### src/rtl/alu_cmd_issuer.sv
// Command FIFO feeding a fixed-latency external ALU: issues one buffered command at a time,
// captures the result after ALU_LAT cycles and holds it until the consumer accepts it.
module alu_cmd_issuer #(
  parameter int unsigned DEPTH   = 4,
  parameter int unsigned ALU_LAT = 1
) (
  input  logic                     clk,
  input  logic                     reset,
  input  logic                     in_valid,
  output logic                     in_ready,
  input  logic [2:0]               in_opcode,
  input  logic [3:0]               in_a,
  input  logic [3:0]               in_b,
  output logic [2:0]               alu_opcode,
  output logic [3:0]               alu_a,
  output logic [3:0]               alu_b,
  input  logic [7:0]               alu_c,
  output logic                     out_valid,
  input  logic                     out_ready,
  output logic [7:0]               out_c,
  output logic [2:0]               out_opcode,
  output logic [$clog2(DEPTH):0]   count
);

  localparam int unsigned PW = $clog2(DEPTH);
  localparam int unsigned CW = $clog2(DEPTH) + 1;
  localparam logic [CW-1:0] Full = CW'(DEPTH);
  localparam bit SingleCycle = (ALU_LAT <= 1);
  // ISSUE already accounts for one cycle, so WAIT counts down from ALU_LAT-2 to 0.
  localparam logic [2:0] WaitLoad = (ALU_LAT > 1) ? 3'(ALU_LAT - 2) : 3'd0;

  typedef enum logic [1:0] {
    StIdle,
    StIssue,
    StWait,
    StResult
  } state_e;

  state_e          state_q, state_d;
  logic [2:0]      wait_q, wait_d;
  logic [10:0]     mem_q [DEPTH];
  logic [PW-1:0]   wr_ptr_q, rd_ptr_q;
  logic [CW-1:0]   count_q, count_d;
  logic [2:0]      alu_opcode_q;
  logic [3:0]      alu_a_q, alu_b_q;
  logic [7:0]      out_c_q;
  logic [2:0]      out_opcode_q;
  logic            push, pop, capture;
  logic            not_empty;

  assign not_empty  = (count_q != '0);
  assign in_ready   = (count_q != Full);
  assign push       = in_valid && in_ready;
  assign count      = count_q;
  assign out_valid  = (state_q == StResult);
  assign out_c      = out_c_q;
  assign out_opcode = out_opcode_q;
  assign alu_opcode = alu_opcode_q;
  assign alu_a      = alu_a_q;
  assign alu_b      = alu_b_q;

  // FIFO storage carries no reset; the pointers and count define what is valid.
  always_ff @(posedge clk) begin
    if (reset && push) begin
      mem_q[wr_ptr_q] <= {in_opcode, in_a, in_b};
    end
  end

  always_comb begin
    count_d = count_q;
    case ({push, pop})
      2'b10:   count_d = count_q + CW'(1);
      2'b01:   count_d = count_q - CW'(1);
      default: count_d = count_q;
    endcase
  end

  always_ff @(posedge clk) begin
    if (!reset) begin
      wr_ptr_q <= '0;
      rd_ptr_q <= '0;
      count_q  <= '0;
    end else begin
      if (push) begin
        wr_ptr_q <= wr_ptr_q + PW'(1);
      end
      if (pop) begin
        rd_ptr_q <= rd_ptr_q + PW'(1);
      end
      count_q <= count_d;
    end
  end

  // Popping happens on the edge that enters ISSUE, so the head lands on alu_* in that state.
  always_comb begin
    state_d = state_q;
    wait_d  = wait_q;
    pop     = 1'b0;
    capture = 1'b0;
    case (state_q)
      StIdle: begin
        if (not_empty) begin
          state_d = StIssue;
          pop     = 1'b1;
        end
      end
      StIssue: begin
        if (SingleCycle) begin
          state_d = StResult;
          capture = 1'b1;
        end else begin
          state_d = StWait;
          wait_d  = WaitLoad;
        end
      end
      StWait: begin
        if (wait_q == 3'd0) begin
          state_d = StResult;
          capture = 1'b1;
        end else begin
          wait_d = wait_q - 3'd1;
        end
      end
      StResult: begin
        if (out_ready) begin
          if (not_empty) begin
            state_d = StIssue;
            pop     = 1'b1;
          end else begin
            state_d = StIdle;
          end
        end
      end
      default: begin
        state_d = StIdle;
      end
    endcase
  end

  always_ff @(posedge clk) begin
    if (!reset) begin
      state_q      <= StIdle;
      wait_q       <= 3'd0;
      alu_opcode_q <= 3'b000;
      alu_a_q      <= 4'h0;
      alu_b_q      <= 4'h0;
      out_c_q      <= 8'h00;
      out_opcode_q <= 3'b000;
    end else begin
      state_q <= state_d;
      wait_q  <= wait_d;
      if (pop) begin
        {alu_opcode_q, alu_a_q, alu_b_q} <= mem_q[rd_ptr_q];
      end
      if (capture) begin
        out_c_q      <= alu_c;
        out_opcode_q <= alu_opcode_q;
      end
    end
  end

endmodule

### config.mk
export PLATFORM = asap7
export DESIGN_NAME = alu_cmd_issuer
export DESIGN_NICKNAME = d
export VERILOG_FILES = /design/src/rtl/alu_cmd_issuer.sv
export SDC_FILE = /design/constraint.sdc
export NUM_CORES = 1
export LEC_CHECK = 0
export BUFFER_PORTS_ARGS = -buffer_cell BUFx2_ASAP7_75t_R
export CAP_MARGIN = 20
export CORE_UTILIZATION = 37
export CORNER = TC
export DETAILED_ROUTE_END_ITERATION = 16
export GPL_ROUTABILITY_DRIVEN = 0
export MAX_ROUTING_LAYER = M5
export SETUP_SLACK_MARGIN = 5.0
export SYNTH_ARGS = -nofsm -noshare
export SYNTH_HDL_FRONTEND = slang
export SYNTH_SLANG_ARGS = --single-unit
### constraint.sdc
# times in ps, capacitances in fF
create_clock -name clk -period 300 [get_ports clk]
set_input_delay 30 -clock clk [delete_from_list [all_inputs] [get_ports clk]]
set_output_delay 30 -clock clk [all_outputs]
set_load 10 [all_outputs]
==> results.cfg, run 1 <==
[run_status]
status = complete, no violations

[routing]
wirelength_um = 979
drc_errors = 0
drt_pass1_iterations = 4
drt_iter0_drc = 92
routed-wl-m3_um = 437
m2_length_um = 437
highest-signal-layer = M5
vias = 3652
m4_length_um = 82
drt-vias-per-instance = 6.54
routedWlPerCell_um = 1.75
ant_nets = 0

[logic_synthesis]
synth_async_sr_flop_share = 0
synth.avg_cell_area_um2 = 0.132
synthesis.nets = 431
ys_ff_latch = 78
synth_ff_type = DFFHQNx1
seq_area_frac_synth = 0.421
yosysWarnings = 1
syn_inst = 408
synth_area_um2 = 54.0
yosysUniqueCellTypes = 32

[sta]
relSlewSlack = 0.573
rsz0062_at_grt = no
fin_setup_tns_ps = 0
final_hold_viol_count = 0
fin_skew_ps = 3.91
setup_violations = 0
slew_violations = 0
clock.fmax_mhz = 3630
layout_min_cycle_time_ps = 275
fin_crit_sh = 0.918
tightest_slew_ps = 137

[clocking]
clock_latency_ps = 64
cts_sinks = 78
clockBufferDepth = 2
htreeDepth = 3
clk_pin_slew_ps = 25
cts-root-buf = BUFx4
cts_tree = built
postCtsSetupRepairBufs = 0
cts_made_buffers = 9

[setup_path]
crit_chain = AND2x2, NAND2x1, BUFx2
cp_max_fo = 10
arrival_ps = 245
start_kind = flop
max_stage_delay_ps = 85
end_kind = output port
reg2reg_slack_ps = 32
r2r_end = rd_ptr_q[1]$_SDFFE_PN0P_
slowest_stage = DFFHQNx1
path_buf_inv = 1
cp_top_family = flip-flops
r2r_cells = 5
path_class = flop to output port
crit_required_ps = 270
r2r-start = state_q[0]$_SDFFE_PN0P_

[layout]
drive_gt1_frac = 0.434
syn_to_final_growth_pct = 12.4
fillers = 681
antennaDiodeCount = 0
final_nets = 488
final_area_um2 = 60.7

[power]
p_leak_nw = 53.3
power_frac_clock = 0.166
switching_power_mw = 0.437
peakVddDrop_uv = 3740
power.density_nw_per_um2 = 19700
sw_frac_of_total = 0.365
p_int_mw = 0.759
combPwrFrac = 0.412
seqPwrFrac = 0.422

[grt]
grt_overflow_total = 0
first_global_vias = 3355
grt_max_degree = 36
grt.total_usage = 0.0832
grt_pass1_wl_mm = 1.60

[placement]
io_buffers = 49
dpl-instance-area_um2 = 57.6
dp_hpwl_um = 669

[floorplanning]
coreArea_um2 = 143
dieArea_um2 = 198
ios = 50
die_h_um = 14.1
dieWidth_um = 14.1
initial_core_util = 0.377
std_cell_rows = 44

[worst_hold_path]
min-delay-start = in_b[1]
worstHoldEndpoint = mem_q[0][1]$_DFFE_PP_
holdCritPathClass = input port to flop
whs_path_depth = 3

[run]
max_cap_viol_count = 0
[what timing repair did]
item | 4_1_cts | 5_1_grt
endpoints found under the hold margin | 42 | 0
hold buffers | 19 | 0
resized for setup | 0 | 0
[stage by stage]
step | hold WS, ps | total power [mW] | util | setup WS, ps | std cells
global placement | 50.8 | 1.01 | 0.403 | 33.1 | 523
detailed placement | 52.4 | 1.01 | 0.403 | 30.0 | 523
floorplan | 38.2 | 0.955 | - | 46.8 | 408
finish | 5.79 | 1.20 | 0.424 | 24.7 | 558
global route | 0.235 | 1.24 | 0.424 | 12.9 | 558
CTS | 3.53 | 1.20 | 0.424 | 22.8 | 558
[cells in the final DEF, fill, tap and decap left out, types with 2 or more instances in the layout]
master,synthesis,layout
AND2x2,8,8
AND2x4,2,2
AND3x1,18,18
AND5x1,3,3
AO21x1,34,34
AO21x2,25,25
AOI211x1,2,2
AOI21x1,16,16
BUFx2,14,69
BUFx3,8,11
BUFx4,0,9
BUFx4f,3,3
DFFHQNx1,78,78
INVx1,44,44
INVx3,0,2
NAND2x1,26,26
NAND3x1,2,2
NOR2x1,13,13
OA211x2,37,37
OA21x2,17,17
OAI21x1,12,12
OR2x2,12,12
OR3x1,14,14
OR4x1,3,3
[flip-flops by register name, summed over array words and instances, names as in the netlist]
| name | count |
|---|---|
| alu_opcode | 3 |
| rd_ptr_q | 2 |
| alu_b | 4 |
| wait_q | 3 |
| out_c | 8 |
| state_q | 2 |
| wr_ptr_q | 2 |
| mem_q | 44 |
| out_opcode | 3 |
| count | 3 |
| alu_a | 4 |
[worst max-delay path by stage]
| stage | from | to | slack (ps) | depth (start not counted) |
|---|---|---|---|---|
| 3_5_place_dp | state_q[0]$_SDFFE_PN0P_ | rd_ptr_q[1]$_SDFFE_PN0P_ | 30 | 5 |
| 5_1_grt | count[2]$_SDFFE_PN0P_ | in_ready | 13 | 3 |
| 4_1_cts | count[2]$_SDFFE_PN0P_ | in_ready | 23 | 3 |
| 2_1_floorplan | state_q[0]$_SDFFE_PN0P_ | alu_b[0]$_SDFFE_PN0P_ | 47 | 6 |
| 6_report | count[0]$_SDFFE_PN0P_ | in_ready | 25 | 3 |
| 3_3_place_gp | state_q[0]$_SDFFE_PN0P_ | rd_ptr_q[1]$_SDFFE_PN0P_ | 33 | 5 |
[worst min-delay path, delay by kind of cell]
family                 cells  cell delay (ps)
buffers and inverters      2               35
AO/OA/AOI/OAI              1               21
[cell type report]
type                    count  area (um^2)  area share
clock buffers              14         1.55      0.0255
clock inverters             2        0.146     0.00240
inverters                  45         1.98      0.0327
multi-input cells         251         25.6       0.422
flip-flops and latches     78         22.7       0.375
well taps                  88         2.57      0.0423
repair buffers             80         6.07       0.100
[power by group through the flow]
stage                     sequential (mW)  clock, mW  combinational [mW]
after global placement              0.519          0               0.487
after floorplan                     0.512          0               0.443
after CTS                           0.506      0.202               0.495
final                               0.505      0.198               0.493
after global routing                0.511      0.212               0.516
after detailed placement            0.520          0               0.490
[cells in the mapped netlist, types with 2 or more instances]
cell | count | area (um^2)
BUFx3 | 8 | 0.700
OR4x1 | 3 | 0.306
AND2x4 | 2 | 0.292
BUFx2 | 14 | 1.02
OA211x2 | 37 | 4.32
AO21x1 | 34 | 2.97
BUFx6f | 7 | 1.02
OA21x2 | 17 | 1.74
AO21x2 | 25 | 2.55
AND5x1 | 3 | 0.350
AND2x2 | 8 | 0.700
INVx1 | 44 | 1.92
BUFx12f | 2 | 0.525
NAND3x1 | 2 | 0.321
BUFx4f | 3 | 0.350
OAI21x1 | 12 | 1.40
DFFHQNx1 | 78 | 22.7
NOR2x1 | 13 | 1.14
AND3x1 | 18 | 1.57
AOI21x1 | 16 | 1.87
OR3x1 | 14 | 1.22
OR2x2 | 12 | 1.05
AOI211x1 | 2 | 0.350
NAND2x1 | 26 | 2.27
[cells by family (layout without fill, tap and decap cells)]
logic type,Yosys count,count (layout),synth area share
flip-flops,78,78,0.421
buffers and inverters,79,141,0.104
XOR/XNOR,2,2,0.00594
AO/OA/AOI/OAI,146,146,0.293
AND/OR/NAND/NOR,103,103,0.176
[per-layer routing]
layer	up-vias	GRT usage
M5	0	0.0194
M2	1987	0.150
M7	-	-
M6	0	-
M1	1499	-
M3	140	0.116
M4	26	0.0283
Power figures use the tool's default switching activity.
==> run 2: changes to the inputs <==
--- a/config.mk
+++ b/config.mk
@@ -7,12 +7,14 @@
 export LEC_CHECK = 0
 export BUFFER_PORTS_ARGS = -buffer_cell BUFx2_ASAP7_75t_R
 export CAP_MARGIN = 20
-export CORE_UTILIZATION = 37
+export CORE_UTILIZATION = 58
 export CORNER = TC
 export DETAILED_ROUTE_END_ITERATION = 16
 export GPL_ROUTABILITY_DRIVEN = 0
 export MAX_ROUTING_LAYER = M5
+export PLACE_DENSITY = 0.81
 export SETUP_SLACK_MARGIN = 5.0
+export SLEW_MARGIN = 20
 export SYNTH_ARGS = -nofsm -noshare
 export SYNTH_HDL_FRONTEND = slang
 export SYNTH_SLANG_ARGS = --single-unit
==> results.cfg, run 2 (synthesized netlist as in run 1, its figures left out) <==
[sta]
fin_crit_sh = 0.940
tightest_slew_ps = 140
setup_ws_ps = 17.9
fin_setup_tns_ps = 0
relSlewSlack = 0.564
layout_min_cycle_time_ps = 282
rsz0062_at_grt = no
clock.fmax_mhz = 3550
final_hold_viol_count = 0
setup_violations = 0
fin_skew_ps = 6.81
slew_violations = 0

[power]
finalPower_mw = 1.20
switching_power_mw = 0.447
power.density_nw_per_um2 = 19400
p_leak_nw = 55.2
power_frac_clock = 0.167
combPwrFrac = 0.414
peakVddDrop_uv = 6730
p_int_mw = 0.757
seqPwrFrac = 0.419
sw_frac_of_total = 0.371

[placement]
numPlacedInstances = 504
dp_hpwl_um = 616
io_buffers = 49
pre_cts_ws_ps = 29.4
dpl-instance-area_um2 = 57.0

[clocking]
clk_pin_slew_ps = 42
cts-resized-gates = 0
cts_made_buffers = 9
cts-root-buf = BUFx2
cts_sinks = 78
cts_tree = built
postCtsSetupRepairBufs = 0
cts_hold_buffers = 34
clockBufferDepth = 2
clock_latency_ps = 66
htreeDepth = 3

[layout]
multiInputGateArea_um2 = 25.6
syn_to_final_growth_pct = 15.2
final_nets = 515
register_area_um2 = 22.7
drive_gt1_frac = 0.465
fillers = 441
mostFrequentLayoutCell = BUFx2
antennaDiodeCount = 0
fin_cells = 567
max_flop_register = mem_q
final_area_um2 = 62.2
largest_reg_flops = 44
final_cell_mix = 105 x BUFx2, 78 x DFFHQNx1, 44 x INVx1, 37 x OA211x2, 34 x AO21x1

[grt]
first_global_vias = 3462
grt_pass1_wl_mm = 1.52
grt.total_usage = 0.110
grt_max_degree = 35
grt_overflow_total = 0

[setup_path]
max_stage_delay_ps = 90
cp_top_family = flip-flops
crit_chain = AND2x2, NAND2x1, BUFx2
end_kind = output port
slowest_stage = DFFHQNx1
crit_required_ps = 270
path_class = flop to output port
start_kind = flop
path_buf_inv = 1
arrival_ps = 252
cp_max_fo = 10

[routing]
ant_nets = 0
routedWlPerCell_um = 1.61
m4_length_um = 90
drc_errors = 0
drt_iter0_drc = 103
wirelength_um = 915
drt_pass1_iterations = 4
m2_length_um = 365
routed-wl-m3_um = 432
vias = 3719
drt-vias-per-instance = 6.56

[floorplanning]
dieArea_um2 = 136
die_h_um = 11.6
coreArea_um2 = 90.8
dieWidth_um = 11.6
initial_core_util = 0.594
std_cell_rows = 35
ios = 50

[run_status]
status = complete, no violations

[run]
max_cap_viol_count = 0

[worst_hold_path]
holdCritPathClass = input port to flop
[run 2: changes by cell type in the layout (fill, tap and decap cells not counted), sizes merged]
cell | previous run | this run
INV | 47 | 50
BUF | 94 | 118
[run 2: path summary, 6_finish.rpt]
check | start | cells past startpoint | end | slack [ps]
worst max-delay path | count[0]$_SDFFE_PN0P_ | 3 | in_ready | 18
worst min-delay path | alu_c[2] | 3 | out_c[2]$_SDFFE_PN0P_ | 7
worst max register to register | state_q[0]$_SDFFE_PN0P_ | 5 | rd_ptr_q[1]$_SDFFE_PN0P_ | 24
worst min register to register | wait_q[2]$_SDFFE_PN0P_ | 1 | wait_q[2]$_SDFFE_PN0P_ | 51
[run 2: metal layers]
metal	up-vias	share of wire	track usage
M3	184	0.47	0.165
M5	0	0.028	0.0266
M4	27	0.098	0.0198
M7	-	0	-
M1	1553	-	-
M6	0	0	-
M2	1955	0.40	0.199
[run 2: cell type report]
type	instances	share of cell area
clock buffers	11	0.0209
clock inverters	5	0.00727
inverters	45	0.0319
multi-input cells	251	0.412
flip-flops and latches	78	0.366
well taps	70	0.0328
repair buffers	107	0.129
[run 2: power by group through the flow]
stage	Combinational [mW]	Clock, mW	Sequential, mW
after floorplan	0.443	0	0.512
after global placement	0.482	0	0.519
after detailed placement	0.486	0	0.520
after CTS	0.495	0.202	0.505
after global routing	0.520	0.212	0.509
final	0.498	0.201	0.504
[run 2: metrics by stage]
step,hold WS [ps],utilization
after floorplan,38.2,-
after detailed placement,52.0,0.627
after CTS,0.110,0.674
final,6.80,0.684
after global routing,1.45,0.684
after global placement,50.6,0.627
[run 2: worst min-delay path, stage by stage]
cell,delay (ps)
BUFx2,15
BUFx2,17
OA211x2,30
==> run 3: changes to the inputs <==
--- a/config.mk
+++ b/config.mk
@@ -5,7 +5,7 @@
 export SDC_FILE = /design/constraint.sdc
 export NUM_CORES = 1
 export LEC_CHECK = 0
-export BUFFER_PORTS_ARGS = -buffer_cell BUFx2_ASAP7_75t_R
+export BUFFER_PORTS_ARGS = -buffer_cell BUFx4_ASAP7_75t_R
 export CAP_MARGIN = 20
 export CORE_UTILIZATION = 58
 export CORNER = TC
==> results.cfg, run 3 (synthesized netlist as in run 1, its figures left out) <==
[layout]
largest_reg_flops = 44
fin_util = 0.682
syn_to_final_growth_pct = 14.7
max_flop_register = mem_q
final_cell_mix = 78 x DFFHQNx1, 49 x BUFx4, 44 x INVx1, 37 x OA211x2, 34 x AO21x1
drive_gt1_frac = 0.436
final_nets = 490
antennaDiodeCount = 0
mostFrequentLayoutCell = DFFHQNx1

[power]
peakVddDrop_uv = 7590
power.density_nw_per_um2 = 19900
seqPwrFrac = 0.408
p_int_mw = 0.797
sw_frac_of_total = 0.354
power_frac_clock = 0.175
combPwrFrac = 0.418
switching_power_mw = 0.438
p_leak_nw = 57.1

[setup_path]
reg2reg_slack_ps = 30
r2r_end = rd_ptr_q[1]$_SDFFE_PN0P_
r2r-start = state_q[0]$_SDFFE_PN0P_
crit_required_ps = 357
path_class = flop to flop
crit_start = state_q[0]$_SDFFE_PN0P_
start_kind = flop
cp_max_fo = 12
arrival_ps = 327
end_kind = flop
r2r_cells = 5

[grt]
grt_overflow_total = 0
grt_pass1_wl_mm = 1.54
first_global_vias = 3398
grt_max_degree = 36
grt.total_usage = 0.111

[placement]
dp_hpwl_um = 647
pre_cts_ws_ps = 28.4
io_buffers = 49

[routing]
routedWlPerCell_um = 1.67
vias = 3601
drc_errors = 0
drt_iter0_drc = 87
m2_length_um = 364
routed-wl-m3_um = 436
m4_length_um = 82
drt-vias-per-instance = 6.64
wirelength_um = 906
drt_pass1_iterations = 3
ant_nets = 0
highest-signal-layer = M5

[clocking]
clockBufferDepth = 2
cts_tree = built
htreeDepth = 3
cts_made_buffers = 9
clock_latency_ps = 65
clk_pin_slew_ps = 41
cts-root-buf = BUFx2
cts_sinks = 78

[sta]
layout_min_cycle_time_ps = 270
rsz0062_at_grt = no
setup_ws_ps = 30.0
fin_crit_sh = 0.900
clock.fmax_mhz = 3700
final_hold_viol_count = 0
fin_skew_ps = 6.08
relSlewSlack = 0.570
setup_violations = 0
fin_setup_tns_ps = 0
slew_violations = 0
tightest_slew_ps = 138

[floorplanning]
coreArea_um2 = 90.8
std_cell_rows = 35
dieArea_um2 = 136
dieWidth_um = 11.6
die_h_um = 11.6
ios = 50
initial_core_util = 0.594

[run]
max_cap_viol_count = 0

[run_status]
status = complete, no violations

[worst_hold_path]
min-delay-start = in_opcode[1]
whs_path_depth = 3
holdCritPathClass = input port to flop
worstHoldEndpoint = mem_q[0][9]$_DFFE_PP_
==> run 3: layout make-up <==
cell class	count	area (um^2)
Clock buffer	13	1.71
Clock inverter	3	0.219
Fill cell	460	28.9
Inverter	45	1.98
Multi-Input combinational cell	251	25.6
Sequential cell	78	22.7
Tap cell	70	2.04
Timing Repair Buffer	82	7.61
==> run 3: layer usage <==
| layer | GRT usage | up-vias |
|---|---|---|
| M3 | 0.167 | 158 |
| M7 | - | - |
| M1 | - | 1503 |
| M4 | 0.0222 | 27 |
| M2 | 0.202 | 1913 |
| M5 | 0.0245 | 0 |
| M6 | - | 0 |
==> run 3: critical path, stage by stage, from the launching register on <==
cell      delay, ps
DFFHQNx1         84
AND2x2           34
AO21x1           42
BUFx3            40
AND5x1           44
AO21x1           18
==> run 3: repair_timing <==
action,4_1_cts,5_1_grt
hold buffers,19,0
endpoints found under the hold margin,41,0
setup endpoints to repair,0,0
resized for setup,0,0
setup buffers,0,0
==> run 3: per-stage QoR <==
step	hold WS, ps	cell area (um^2)	std cells	total power [mW]
3_3_place_gp	50.6	58.6	507	1.02
4_1_cts	4.92	61.9	542	1.24
3_5_place_dp	52.8	58.6	507	1.03
6_report	6.32	61.9	542	1.24
2_1_floorplan	38.2	54.0	408	0.955
5_1_grt	2.44	61.9	542	1.27
==> run 3: worst max-delay path by stage <==
stage                                          end  cells after the start
after detailed placement  rd_ptr_q[1]$_SDFFE_PN0P_                      5
after CTS                 rd_ptr_q[1]$_SDFFE_PN0P_                      5
after floorplan              alu_b[0]$_SDFFE_PN0P_                      6
after global routing                      in_ready                      4
after global placement    rd_ptr_q[1]$_SDFFE_PN0P_                      5
final                     rd_ptr_q[1]$_SDFFE_PN0P_                      5
==> run 3: power groups by stage <==
stage	Combinational [mW]	Clock, mW	Sequential, mW
6_report	0.516	0.216	0.503
2_1_floorplan	0.443	0	0.512
3_5_place_dp	0.511	0	0.519
5_1_grt	0.537	0.227	0.508
3_3_place_gp	0.507	0	0.517
4_1_cts	0.517	0.217	0.504
